`src/rtl/sync_reg_arb_pkg.sv`:
```
// Shared types and constants for the SyncRegister source-side arbiter.
package sync_reg_arb_pkg;

  typedef enum logic [1:0] {
    IDLE    = 2'd0,
    ISSUE   = 2'd1,
    WAIT_LO = 2'd2,
    WAIT_HI = 2'd3
  } arb_state_t;

  localparam int unsigned CNT_W = 16;

  function automatic int unsigned id_w(input int unsigned n);
    return (n > 1) ? $clog2(n) : 1;
  endfunction

endpackage

```
`src/rtl/rr_pick.sv`:
```
// Combinational round-robin picker: first set request at or above ptr, searching cyclically.
module rr_pick
  import sync_reg_arb_pkg::*;
#(
  parameter int unsigned N   = 4,
  parameter int unsigned IDW = id_w(N)
) (
  input  logic [N-1:0]   req,
  input  logic [IDW-1:0] ptr,
  output logic           any,
  output logic [IDW-1:0] idx
);

  logic [IDW-1:0] pos;

  always_comb begin
    any = 1'b0;
    idx = '0;
    pos = ptr;
    for (int unsigned k = 0; k < N; k++) begin
      if (!any && req[pos]) begin
        any = 1'b1;
        idx = pos;
      end
      pos = (pos == IDW'(N - 1)) ? '0 : pos + IDW'(1);
    end
  end

endmodule

```
`src/rtl/sync_reg_arbiter.sv`:
```
// Round-robin source-domain front end for a shared SyncRegister crossing:
// grants one requester, pulses sync_en once, then waits for sync_rdy to fall and recover.
module sync_reg_arbiter
  import sync_reg_arb_pkg::*;
#(
  parameter int unsigned NREQ    = 4,
  parameter int unsigned WIDTH   = 32,
  parameter int unsigned TIMEOUT = 255
) (
  input  logic                    CLK,
  input  logic                    RST,
  input  logic [NREQ-1:0]         req_valid,
  input  logic [NREQ*WIDTH-1:0]   req_data,
  output logic [NREQ-1:0]         req_ack,
  output logic                    sync_en,
  input  logic                    sync_rdy,
  output logic [WIDTH-1:0]        sync_data,
  output logic [id_w(NREQ)-1:0]   grant_id,
  output logic                    busy,
  output logic [CNT_W-1:0]        xfer_count,
  output logic                    err,
  input  logic                    err_clr
);

  localparam int unsigned IDW = id_w(NREQ);

  arb_state_t       state;
  logic [IDW-1:0]   rr_ptr;
  logic [IDW-1:0]   win_idx;
  logic             win_any;
  logic [WIDTH-1:0] win_data;
  logic [WIDTH-1:0] hold;
  logic [CNT_W-1:0] tcnt;
  logic [CNT_W-1:0] tcnt_nxt;
  logic             to_hit;

  rr_pick #(
    .N   (NREQ),
    .IDW (IDW)
  ) u_pick (
    .req (req_valid),
    .ptr (rr_ptr),
    .any (win_any),
    .idx (win_idx)
  );

  always_comb begin
    win_data = '0;
    for (int unsigned i = 0; i < NREQ; i++) begin
      if (win_idx == IDW'(i)) win_data = req_data[i*WIDTH +: WIDTH];
    end
  end

  // One-shot timeout strobe: fires only on the cycle the counter steps onto TIMEOUT,
  // so a clear issued afterwards is not immediately overridden while still waiting.
  always_comb begin
    tcnt_nxt = (tcnt == '1) ? tcnt : tcnt + 1'b1;
    to_hit   = ((state == WAIT_LO) || (state == WAIT_HI)) &&
               (tcnt != '1) && (tcnt_nxt == CNT_W'(TIMEOUT));
  end

  assign sync_data = hold;
  assign busy      = (state != IDLE);

  always_ff @(posedge CLK or negedge RST) begin
    if (!RST) begin
      state      <= IDLE;
      rr_ptr     <= '0;
      hold       <= '0;
      grant_id   <= '0;
      xfer_count <= '0;
      err        <= 1'b0;
      tcnt       <= '0;
      sync_en    <= 1'b0;
      req_ack    <= '0;
    end else begin
      sync_en <= 1'b0;
      req_ack <= '0;

      if (to_hit)       err <= 1'b1;
      else if (err_clr) err <= 1'b0;

      case (state)
        IDLE: begin
          if (sync_rdy && win_any) begin
            hold     <= win_data;
            grant_id <= win_idx;
            sync_en  <= 1'b1;
            req_ack  <= NREQ'(1) << win_idx;
            state    <= ISSUE;
          end
        end
        ISSUE: begin
          rr_ptr <= (grant_id == IDW'(NREQ - 1)) ? '0 : grant_id + IDW'(1);
          tcnt   <= '0;
          state  <= WAIT_LO;
        end
        WAIT_LO: begin
          tcnt <= tcnt_nxt;
          if (!sync_rdy) state <= WAIT_HI;
        end
        WAIT_HI: begin
          tcnt <= tcnt_nxt;
          if (sync_rdy) begin
            xfer_count <= xfer_count + 1'b1;
            state      <= IDLE;
          end
        end
        default: state <= IDLE;
      endcase
    end
  end

endmodule

```
`config.mk`:
```
export PLATFORM = asap7
export DESIGN_NAME = sync_reg_arbiter
export DESIGN_NICKNAME = d
export VERILOG_FILES = /design/src/rtl/sync_reg_arb_pkg.sv /design/src/rtl/rr_pick.sv /design/src/rtl/sync_reg_arbiter.sv
export SDC_FILE = /design/constraint.sdc
export NUM_CORES = 1
export LEC_CHECK = 0
export ABC_AREA = 0
export ABC_CLOCK_PERIOD_IN_PS = 430
export BUFFER_PORTS_ARGS = -buffer_cell BUFx2_ASAP7_75t_R
export CORE_MARGIN = 1
export CORE_UTILIZATION = 35
export CORNER = TC
export CTS_CLUSTER_DIAMETER = 30
export DETAILED_ROUTE_END_ITERATION = 12
export GPL_TIMING_DRIVEN = 0
export SETUP_SLACK_MARGIN = 20.0
export SYNTH_ARGS = -nofsm -noshare
export SYNTH_HDL_FRONTEND = slang
export SYNTH_SLANG_ARGS = --single-unit
```
`constraint.sdc`:
```
# times in ps, capacitances in fF
create_clock -name CLK -period 430 [get_ports CLK]
set_input_delay 86 -clock CLK [delete_from_list [all_inputs] [get_ports CLK]]
set_output_delay 86 -clock CLK [all_outputs]
set_load 1 [all_outputs]
```
== After elaboration in Yosys (flattened, before gate mapping) ==
Index checks and enable logic that the tools add are counted.
Word-level totals
  flip-flop bits (word level): 76
  output and inout port bits: 57
  bits of input ports: 136
Cells by class
  reduce and logical (&&, ||, !) cells: 19
  shifts and indexed selects: 1
  magnitude comparators: 4
  mux-type cells: 36
  add/subtract/negate cells: 6
  equal/unequal tests: 16
Operator list (count)
  32-bit two-way mux: 4
  16-bit by 1-bit adder with 16-bit output (second input constant): 2
  16-bit one-hot mux with 2 select lines: 1
  2-bit two-way mux: 11
  16-bit == test (second input constant): 1
  16-bit by 8-bit == test with 1-bit output (second input constant): 1
  2-bit == test (second input constant): 8
  16-bit two-way mux: 1
  16-bit != test (second input constant): 1
  2-bit by 3-bit less-than comparator with 1-bit output (second input constant): 4
  1-bit two-way mux: 12
  2-bit by 1-bit adder with 2-bit output (second input constant): 4
  1-bit binary-select mux with 2-bit select: 4
  4-bit two-way mux: 2
  2-bit one-hot mux with 4 select lines: 1
  1-bit logical AND: 6
  2-bit != test (second input constant): 3
  2-bit nonzero test: 3
  2-bit by 1-bit == test with 1-bit output (second input constant): 2
  2-bit logical NOT: 2
  2-bit AND reduction: 2
  1-bit by 2-bit left shift with 4-bit output (first input constant): 1
  1-bit logical NOT: 3
  3-bit AND reduction: 1
  other kinds (2): 2

== Logic depth before layout (Yosys ltp) ==
Gate-level depths: netlist (run 1).
  depth after elaboration: 17
  gate-level depth with buffers: 8

== By module ==
Synthesis (run 1) repeated with hierarchy kept, for this count alone.
Second synthesis, totals
  cell total of the unflattened synthesis: 495
  area total of the unflattened synthesis: 67.535 µm²
Modules (own cells, without submodules)
  sync_reg_arbiter: times used 1, cells each 480, area an instance 66.149 µm²
  rr_pick: times used 1, cells each 15, area an instance 1.385 µm²

== Worst setup path after synthesis (run 1) ==
OpenSTA, ideal clock, no wires.
  path kind: register -> register
  from: register tcnt[4]
  to: register tcnt[2]
  data required time: 405.7 ps
  slack: 110.4 ps
  stages on the path, launching flop included: 7
  setup time: 24.3 ps
  clock period less this slack: 319.6 ps
  path buffers: 1
  arrival time: 295.3 ps
  cell sequence: DFFASRHQNx1 > OR4x1 > OR4x1 > BUFx3 > OA21x2 > OA211x2 > AOI21x1
Between the ends
  cells in the longest elaborated chain, start to end: 3
RTL lines
  from (decl): RTL line sync_reg_arbiter.sv:33  | logic [CNT_W-1:0] tcnt;
  from (signal assigned): RTL line sync_reg_arbiter.sv:99  | tcnt <= tcnt_nxt;
  from (signal assigned): RTL line sync_reg_arbiter.sv:103  | tcnt <= tcnt_nxt;
  16-bit == test: RTL line sync_reg_arbiter.sv:57  | tcnt_nxt = (tcnt == '1) ? tcnt : tcnt + 1'b1;
  16-bit two-way mux: RTL line sync_reg_arbiter.sv:57
  16-bit one-hot mux with 2 select lines: RTL line sync_reg_arbiter.sv:83  | case (state)
Every way passes these cells.
A chain may end at the register's enable or synchronous reset.

== Worst setup path in the final report (run 1) ==
  from: register state[0]
  to: output port busy
Between the ends
  cells in the longest elaborated chain, start to end: 1
RTL lines
  from (decl): RTL line sync_reg_arbiter.sv:27  | arb_state_t state;
  from (signal assigned): RTL line sync_reg_arbiter.sv:67  | state <= IDLE;
  from (signal assigned): RTL line sync_reg_arbiter.sv:90  | state <= ISSUE;
  from (signal assigned): RTL line sync_reg_arbiter.sv:96  | state <= WAIT_LO;
  2-bit nonzero test: RTL line sync_reg_arbiter.sv:63  | assign busy = (state != IDLE);
  to (decl): RTL line sync_reg_arbiter.sv:19  | output logic busy,
Every way passes these cells.

==> results of run 1 <==
[power by group through the flow]
stage                     Combinational (mW)  Clock (mW)  Sequential, mW
after floorplan                        0.425           0           0.317
after global placement                 0.563           0           0.324
after detailed placement               0.569           0           0.325
after CTS                              0.571       0.148           0.319
after global routing                   0.597       0.154           0.324
final                                  0.569       0.145           0.319
[flip-flops by register name, summed over array words and instances, names as in the netlist]
| signal | cells |
|---|---|
| sync_data | 32 |
| tcnt | 16 |
| xfer_count | 16 |
| req_ack | 4 |
| grant_id | 2 |
| rr_ptr | 2 |
| state | 2 |
| err | 1 |
| sync_en | 1 |
[Yosys cell counts]
library cell | number | area (sq um)
INVx1 | 79 | 3.46
DFFASRHQNx1 | 76 | 28.8
AND4x1 | 65 | 6.63
AO21x1 | 56 | 4.90
BUFx2 | 48 | 3.50
OA211x2 | 24 | 2.80
AO221x1 | 19 | 2.77
OA31x2 | 18 | 3.94
AND2x2 | 14 | 1.22
AO222x2 | 14 | 2.45
OR3x1 | 14 | 1.22
OR4x1 | 14 | 1.43
NOR2x1 | 12 | 1.05
XNOR2x2 | 11 | 1.76
OA21x2 | 10 | 1.02
OAI21x1 | 10 | 1.17
AND3x1 | 8 | 0.700
NAND2x1 | 8 | 0.700
OR5x1 | 7 | 0.816
AOI21x1 | 6 | 0.700
BUFx3 | 6 | 0.525
OAI22x1 | 5 | 0.729
AO22x1 | 3 | 0.394
NOR3x1 | 3 | 0.481
OR2x2 | 3 | 0.262
AOI221x1 | 2 | 0.408
XNOR2x1 | 2 | 0.350
AOI22x1 | 1 | 0.146
NAND3x1 | 1 | 0.160
TIEHIx1 | 1 | 0.0437
XOR2x2 | 1 | 0.160
[final cells by class]
| class | instances | area, sq um |
|---|---|---|
| Buffer | 54 | 4.02 |
| Clock buffer | 10 | 1.12 |
| Clock inverter | 6 | 0.860 |
| Fill cell | 1154 | 111 |
| Inverter | 79 | 3.46 |
| Multi-Input combinational cell | 331 | 38.4 |
| Sequential cell | 76 | 28.8 |
| Tap cell | 106 | 3.09 |
| Tie cell | 76 | 3.32 |
| Timing Repair Buffer | 194 | 14.6 |
[per-stage QoR]
step           worst slack [ps]  total power, mW
6_report                   77.3             1.03
4_1_cts                    76.3             1.04
2_1_floorplan               110            0.743
5_1_grt                    67.0             1.07
3_3_place_gp               69.9            0.887
3_5_place_dp               65.9            0.894
[cells by family after synthesis]
group	synth area share [%]
buf+inv	10.0
simple gates	19.7
flops	38.6
xor+xnor	3.04
other cells	0.0585
compound gates	28.7
[worst min-delay path by stage]
stage	startpoint	endpoint	slack, ps	depth (start not counted)
floorplan	tcnt[5]	tcnt[5]	58	1
global placement	tcnt[5]	tcnt[5]	61	1
detailed placement	tcnt[5]	tcnt[5]	62	1
CTS	RST	xfer_count[12]	30	1
global route	RST	xfer_count[12]	28	1
finish	RST	xfer_count[12]	31	1
[metal layers]
| metal | track usage [%] | vias to the layer above | share of wire [%] |
|---|---|---|---|
| M3 | 17.4 | 482 | 46 |
| M6 | 0 | 0 | 0 |
| M7 | 0 | - | 0 |
| M5 | 2.42 | 0 | 3.7 |
| M4 | 5.19 | 101 | 13 |
| M1 | - | 2480 | - |
| M2 | 19.3 | 3468 | 37 |
[worst reg2reg max path: cells and delay by family (launching register included)]
family                 cells  stage delay (ps)
AND/OR/NAND/NOR            2               65
buffers and inverters      4              131
flip-flops                 1               80
AO/OA/AOI/OAI              2               50
==> results by group, run 1 <==
Detailed routing
  • Detail Route M4 WL: 277 microns
  • M3 wire length: 942 microns
  • Pre-Repair DR Iteration Count: 4
  • Wire per inst: 2.20 microns
  • Final ANT Viol Nets: 0
  • M2 Wirelength: 757 microns
  • WL final: 2060 microns
  • DRC viols: 0
  • Vias post-DR: 6,531
  • Vias per cell: 7.01
  • DR iter-0 viols: 142

Timing
  • Setup tns final: 0 ps
  • Highest Clock Rate: 2840 MHz
  • Unrepaired setup endpoints after global routing: false
  • Min Clock Period, post-route: 353 ps
  • Endpoints failing hold: 0
  • Period utilization: 82.0%
  • Slew headroom: 63.9%
  • Clk_skew: 4.16 ps
  • Worst-Margin Slew: 116 ps
  • Final setup fails: 0
  • WHS: 30.6 ps
  • Final Max Slew Viols: 0

Clocking
  • Post-CTS Resized: 0
  • Skew-Pair Late Insertion Delay: 65 ps
  • CTS clk-pin slew, worst paths: 28 ps
  • Htree depth: 3
  • # Post-CTS Setup Buffers: 0
  • Hold_buf cts: 0
  • CTS tree: done
  • Root Buffer: BUFx4
  • CTS Buf Count: 9
  • Clock sinks: 76
  • Longest Clk Path Bufs: 2

Critical path
  • R2R depth: 8
  • CP endpoint: busy
  • Crit path max-delay family: buffers and inverters
  • Crit-path cells: NAND2x1 -> BUFx2 -> BUFx2
  • Critical Path AT: 267 ps
  • WP depth: 3
  • Buf/Inv on CP: 2
  • Reg2reg end: sync_data[16]
  • Crit path max-delay cell type: DFFASRHQNx1
  • FF-to-FF Start: rr_ptr[1]
  • Largest stage delay, worst path: 75 ps
  • Crit path capture type: primary output
  • CP max FO: 10
  • Crit path from: state[0]
  • WP data required: 344 ps
  • CP Launch Type: register
  • Setup CP Type: register to primary output
  • Most used cell, CP: BUFx2
  • R2R setup slack: 87 ps

GRT
  • Total track usage: 9.01%
  • Largest net degree at the start of global routing: 30
  • First-pass GRT wire length: 3260 microns
  • Number of global-route vias before repair: 6,472
  • Gr ovfl total: 0

Cells and area
  • Layout net count: 957
  • Area Overhead vs Synth: 30.8%
  • Ant. Diodes: 0
  • Fraction of layout cells with a size suffix above 1: 43.5%
  • Commonest non-fill, non-tap cell in the layout: BUFx2
  • Non-filler cells, final: 932
  • Finished Cell Area: 97.7 sq um
  • Final core occ: 46.8%
  • Commonest non-fill, non-tap cells in the layout: 240 x BUFx2, 79 x INVx1, 76 x DFFASRHQNx1, 76 x TIEHIx1, 65 x AND4x1

Floorplan
  • I/O pin count: 193
  • Initial Utilization: 35.8%
  • Die area: 276 sq um
  • Number of cell rows: 53
  • Core ar.: 209 sq um
  • Height of the die: 16.6 microns
  • Die span in x: 16.6 microns

Logic synthesis
  • Yosys cell types: 31
  • Synth Instances: 541
  • Syn_area_per_cell: 0.138 sq um
  • Yosys reg bits: 76
  • Post-synthesis sequential area ratio: 38.6%
  • Yosys warning count: 1
  • Synth Cell Area: 74.7 sq um

Power and ir drop
  • Max VDD drop: 0.00257 V
  • Combinational power share: 55.1%
  • P_int: 620 uW
  • Power Density: 10,600 nW/um^2
  • Clk pwr share: 14.0%
  • Net switching share of the total power: 39.9%
  • Lkg Pwr: 68.3 nW
  • Switching power: 412 uW
  • Flop pwr share: 30.9%

Outcome
  • Status: completed

Placed design
  • Gpl congestion: 0.568
  • Placed Area: 95.7 sq um
  • PortBufs: 192
  • Dpl cells: 916
  • HPWL Detailed: 1640 microns

Min path
  • Worst min-delay path category: primary input to asynchronous set/reset pin

Flow run
  • Max Cap Viol: 0
Power figures use the tool's default switching activity.
==> run 2, diff against run 1 <==
- ABC_CLOCK_PERIOD_IN_PS: 430 -> 357
- clock period: 430 -> 357 ps (I/O delays scaled with it)
==> results by group, run 2 (synthesis results as in run 1) <==
Outcome
  • Status: completed

Critical path
  • Critical Path AT: 378 ps
  • Crit-path cells: OR3x1 -> OR5x1 -> BUFx3 -> OR5x1 -> OR4x1 -> XNOR2x1
  • Crit path capture type: register
  • CP max FO: 7
  • Buf/Inv on CP: 1
  • Crit path max-delay family: simple AND/OR/NAND/NOR gates
  • Setup CP Type: register to register
  • CP Launch Type: register
  • Crit path max-delay cell type: DFFASRHQNx1
  • R2R setup slack: 28 ps
  • WP data required: 406 ps
  • Largest stage delay, worst path: 76 ps
  • Most used cell, CP: OR5x1

Timing
  • Min Clock Period, post-route: 329 ps
  • WHS: 15.7 ps
  • Period utilization: 92.1%
  • Setup tns final: 0 ps
  • Slew headroom: 63.9%
  • Final setup fails: 0
  • Endpoints failing hold: 0
  • Worst-Margin Slew: 116 ps
  • Highest Clock Rate: 3040 MHz
  • Unrepaired setup endpoints after global routing: false
  • PnR worst setup slack: 28.2 ps
  • Clk_skew: 4.12 ps
  • Final Max Slew Viols: 0

Floorplan
  • Die area: 276 sq um
  • Height of the die: 16.6 microns
  • Number of cell rows: 53
  • I/O pin count: 193
  • Core ar.: 209 sq um
  • Die span in x: 16.6 microns
  • Initial Utilization: 35.8%

Detailed routing
  • Wire per inst: 2.19 microns
  • Pre-Repair DR Iteration Count: 4
  • DRC viols: 0
  • Vias per cell: 7.05
  • Final ANT Viol Nets: 0
  • WL final: 2060 microns
  • Vias post-DR: 6,630
  • DR iter-0 viols: 144

GRT
  • Largest net degree at the start of global routing: 30
  • Routing usage on M3: 17.3%
  • M2 usage: 19.4%
  • Gr ovfl total: 0
  • Number of global-route vias before repair: 6,489
  • First-pass GRT wire length: 3270 microns
  • GRT M4 Usage: 5.18%
  • Total track usage: 9.03%
  • Busiest layer in global routing: M2

Power and ir drop
  • Power Density: 12,800 nW/um^2
  • Lkg Pwr: 70.0 nW
  • Max VDD drop: 0.00311 V

Clocking
  • Htree depth: 3
  • CTS clk-pin slew, worst paths: 28 ps
  • CTS Buf Count: 9
  • Root Buffer: BUFx4
  • Longest Clk Path Bufs: 2
  • Hold_buf cts: 0
  • Clock sinks: 76
  • Skew-Pair Late Insertion Delay: 66 ps
  • CTS tree: done

Min path
  • Worst min-delay path category: primary input to asynchronous set/reset pin

Cells and area
  • Finished Cell Area: 98.7 sq um
  • Max FFs per register: 32
  • Commonest non-fill, non-tap cells in the layout: 237 x BUFx2, 78 x INVx1, 76 x DFFASRHQNx1, 76 x TIEHIx1, 65 x AND4x1
  • Commonest non-fill, non-tap cell in the layout: BUFx2
  • Layout net count: 965
  • Ant. Diodes: 0
  • Fraction of layout cells with a size suffix above 1: 44.5%
  • Area Overhead vs Synth: 32.1%

Placed design
  • HPWL Detailed: 1640 microns
  • Placed Area: 95.7 sq um
  • PortBufs: 192
  • Pre-CTS WS: 7.49 ps
  • Gpl congestion: 0.568

Flow run
  • Max Cap Viol: 0
[run 2: cell count changes in the layout (fill, tap and decap cells not counted), sizes merged]
cell | before | now
BUF | 258 | 266
[run 2: cell type report]
type	count	area (sq um)
Tap cell	106	3.09
Tie cell	76	3.32
Sequential cell	76	28.8
Inverter	79	3.47
Fill cell	1157	110
Buffer	54	4.24
Multi-Input combinational cell	331	38.5
Clock inverter	6	0.860
Timing Repair Buffer	202	15.3
Clock buffer	10	1.12
[run 2: stage by stage]
step	cells	power, mW	utilization [%]
6_report	940	1.27	47.3
5_1_grt	940	1.32	47.3
4_1_cts	935	1.26	47.0
3_5_place_dp	916	1.08	45.9
3_3_place_gp	914	1.07	45.6
2_1_floorplan	616	0.894	-
[run 2: final timing paths]
kind | startpoint | to | depth (start not counted)
setup / recovery | xfer_count[1] | xfer_count[15] | 6
hold / removal | RST | xfer_count[12] | 1
setup reg to reg | xfer_count[1] | xfer_count[15] | 6
hold reg to reg | tcnt[5] | tcnt[5] | 1
max in group asynchronous | RST | sync_data[21] | 2
min in group CLK | err_clr | err | 3
[run 2: routing by layer]
layer | vias up | routed length, microns
M7 | - | 0
M1 | 2496 | -
M6 | 0 | 0
M5 | 0 | 81
M3 | 480 | 943
M2 | 3550 | 767
M4 | 104 | 269
[run 2: power by group]
part / internal, mW / switching (mW)
Clock: 0.0684 / 0.106
Combinational: 0.367 / 0.346
Sequential: 0.329 / 0.0515
[run 2: worst register-to-register path: stages, from the launching register on]
cell	delay [ps]
DFFASRHQNx1	76
OR3x1	42
OR5x1	49
BUFx3	25
OR5x1	59
OR4x1	47
XNOR2x1	14
[run 2: timing repair]
action,CTS,global route
setup endpoints to repair,15,33
resized for setup,2,11
gates cloned,0,0
setup buffers,3,5
hold endpoints to repair,0,0
pin swaps,1,2
==> run 3, diff against run 2 <==
- ABC_AREA: 0 -> 1
==> results by group, run 3 <==
Timing
  • Clk_skew: 4.16 ps
  • WHS: 10.0 ps
  • Period utilization: 102%
  • Final Max Slew Viols: 0
  • Min Clock Period, post-route: 366 ps
  • Final setup fails: 30
  • Slew headroom: 68.7%
  • Setup tns final: -148 ps
  • Endpoints failing hold: 0
  • PnR worst setup slack: -8.52 ps
  • Highest Clock Rate: 2740 MHz
  • Worst-Margin Slew: 100 ps
  • Unrepaired setup endpoints after global routing: true

Power and ir drop
  • Power Density: 22,100 nW/um^2
  • Total power: 2.62 mW
  • Lkg Pwr: 87.8 nW
  • Max VDD drop: 0.00826 V

Detailed routing
  • Pre-Repair DR Iteration Count: 3
  • Final ANT Viol Nets: 0
  • Wire per inst: 2.09 microns
  • Vias post-DR: 6,894
  • Vias per cell: 6.23
  • WL final: 2320 microns
  • DRC viols: 0
  • DR iter-0 viols: 125

Critical path
  • Crit path max-delay family: simple AND/OR/NAND/NOR gates
  • Setup CP Type: register to register
  • Largest stage delay, worst path: 61 ps
  • CP Launch Type: register
  • Crit path capture type: register
  • Crit-path cells: BUFx6f -> BUFx6f -> XNOR2x2 -> OAI21x1 -> INVx1 -> NAND3x2 -> NAND2x1 -> NOR2x2 -> BUFx12f -> BUFx12f -> AND3x1 -> NOR2x1 -> AOI21x1
  • Buf/Inv on CP: 5
  • Critical Path AT: 412 ps
  • CP max FO: 6
  • WP depth: 13
  • Crit path max-delay cell type: DFFASRHQNx1
  • R2R depth: 13
  • FF-to-FF Start: rr_ptr[0]
  • Crit path from: rr_ptr[0]
  • WP data required: 403 ps

Floorplan
  • Number of cell rows: 58
  • Height of the die: 17.9 microns
  • I/O pin count: 193
  • Die span in x: 17.9 microns
  • Core ar.: 248 sq um
  • Initial Utilization: 35.7%
  • Die area: 320 sq um

Cells and area
  • Max FFs per register: 32
  • Ant. Diodes: 0
  • Commonest non-fill, non-tap cells in the layout: 196 x BUFx2, 94 x INVx1, 94 x NOR2x1
  • Commonest non-fill, non-tap cell in the layout: BUFx2
  • Layout net count: 1,123
  • Final core occ: 47.9%
  • Area Overhead vs Synth: 34.1%
  • Fraction of layout cells with a size suffix above 1: 36.2%

Clocking
  • Longest Clk Path Bufs: 2
  • CTS clk-pin slew, worst paths: 25 ps
  • Htree depth: 3
  • CTS tree: done
  • Skew-Pair Late Insertion Delay: 64 ps
  • Clock sinks: 76
  • CTS Buf Count: 9
  • Root Buffer: BUFx4
  • Hold_buf cts: 0

Logic synthesis
  • Yosys warning count: 1
  • Yosys reg bits: 76
  • Synth Instances: 672
  • Post-synthesis compound-gate area fraction: 16.5%
  • Primary FF master, synth: DFFASRHQNx1
  • Synth area leaders: DFFASRHQNx1 33%, NAND3x1 13%, NOR2x1 9.9%
  • Syn_area_per_cell: 0.132 sq um
  • Simple-gate share of the synthesized area: 39.1%
  • Synth Cell Area: 88.4 sq um
  • Top cells by count, synth: 100 x NOR2x1, 98 x INVx1, 76 x DFFASRHQNx1
  • Synth top area share: 32.6%
  • Post-synthesis sequential area ratio: 32.6%
  • XOR/XNOR Fraction of Synth Area: 3.27%
  • Adder-cell share of the synthesized area: 0%
  • Asr flop ratio synth: 100%
  • Biggest area consumer among synthesized cells: DFFASRHQNx1
  • Yosys cell types: 32
  • Largest family of logic cells by synthesized area: simple AND/OR/NAND/NOR gates
  • Count leader, synth: NOR2x1

GRT
  • Largest net degree at the start of global routing: 29
  • First-pass GRT wire length: 3520 microns
  • Gr ovfl total: 0
  • Total track usage: 8.82%
  • Number of global-route vias before repair: 6,641

Placed design
  • HPWL Detailed: 1800 microns
  • PortBufs: 192
  • Gpl congestion: 0.558
  • Pre-CTS WS: -39.0 ps

Min path
  • Worst min-delay path category: primary input to asynchronous set/reset pin

Outcome
  • Violated checks: setup timing
  • Status: finished, violations left

Flow run
  • Max Cap Viol: 0
-- run 3: cell count changes after synthesis, moves of 14 or more --
| cell | delta |
|---|---|
| NOR2x1 | +88 |
| NAND3x1 | +72 |
| AOI21x1 | +63 |
| AND4x1 | -62 |
| AO21x1 | -47 |
| NAND2x1 | +47 |
| AND3x1 | +39 |
| BUFx2 | -32 |
| OA211x2 | -24 |
| AO221x1 | -19 |
| INVx1 | +19 |
| OA31x2 | -18 |
| XOR2x2 | +15 |
| AO222x2 | -14 |
-- run 3: routing by layer --
layer,up-vias,routed length (microns),track usage [%]
M7,-,0,0
M6,0,0,0
M5,4,75,2.05
M4,93,291,5.33
M3,365,1100,17.6
M2,3716,850,18.3
M1,2716,-,-
-- run 3: path summary, 6_finish.rpt --
path / end / slack, ps
max reg2reg: sync_data[10] / -9
max in group asynchronous: sync_data[28] / 242
max: sync_data[10] / -9
min reg2reg: xfer_count[14] / 56
min in group CLK: state[0] / 20
min: tcnt[6] / 10
-- run 3: cell type report --
class / instances / area, sq um
fill: 1361 / 129
multi-input combinational: 461 / 52.9
sequential: 76 / 28.8
timing repair buffer: 228 / 18.8
buffer: 34 / 4.99
inverter: 100 / 4.49
tap: 116 / 3.38
tie: 76 / 3.32
clock buffer: 13 / 1.68
clock inverter: 2 / 0.175
timing repair inverter: 1 / 0.0583
-- run 3: worst register-to-register path, stage delays in order (launching register included) --
cell         delay (ps)
DFFASRHQNx1          61
BUFx6f               25
BUFx6f               19
XNOR2x2              38
OAI21x1              13
INVx1                19
NAND3x2              25
NAND2x1              19
NOR2x2               27
BUFx12f              29
BUFx12f              21
AND3x1               26
NOR2x1               14
AOI21x1              14
-- run 3: stage by stage --
stage          std cells  area (sq um)
3_5_place_dp        1057           111
2_1_floorplan        747          92.8
6_report            1107           119
4_1_cts             1106           118
5_1_grt             1107           119
3_3_place_gp        1055           110
-- run 3: timing repair --
item / CTS / global route
pin swaps: 24 / 16
setup buffers: 24 / 2
cloned: 10 / 0
gates resized for setup: 55 / 8
endpoints found under the setup margin: 44 / 42
-- run 3: logic make-up (layout without fill, tap and decap cells) --
| logic type | count (synthesis) | after routing |
|---|---|---|
| simple gates | 317 | 317 |
| buf+inv | 134 | 378 |
| other cells | 1 | 76 |
| compound gates | 126 | 126 |
| flops | 76 | 76 |
| xor+xnor | 18 | 18 |
-- run 3: power breakdown --
group | internal [mW] | leakage [nW] | switching [mW]
clock | 0.0900 | 2.37 | 0.0922
sequential | 0.354 | 12.9 | 0.0442
combinational | 0.877 | 72.5 | 1.16
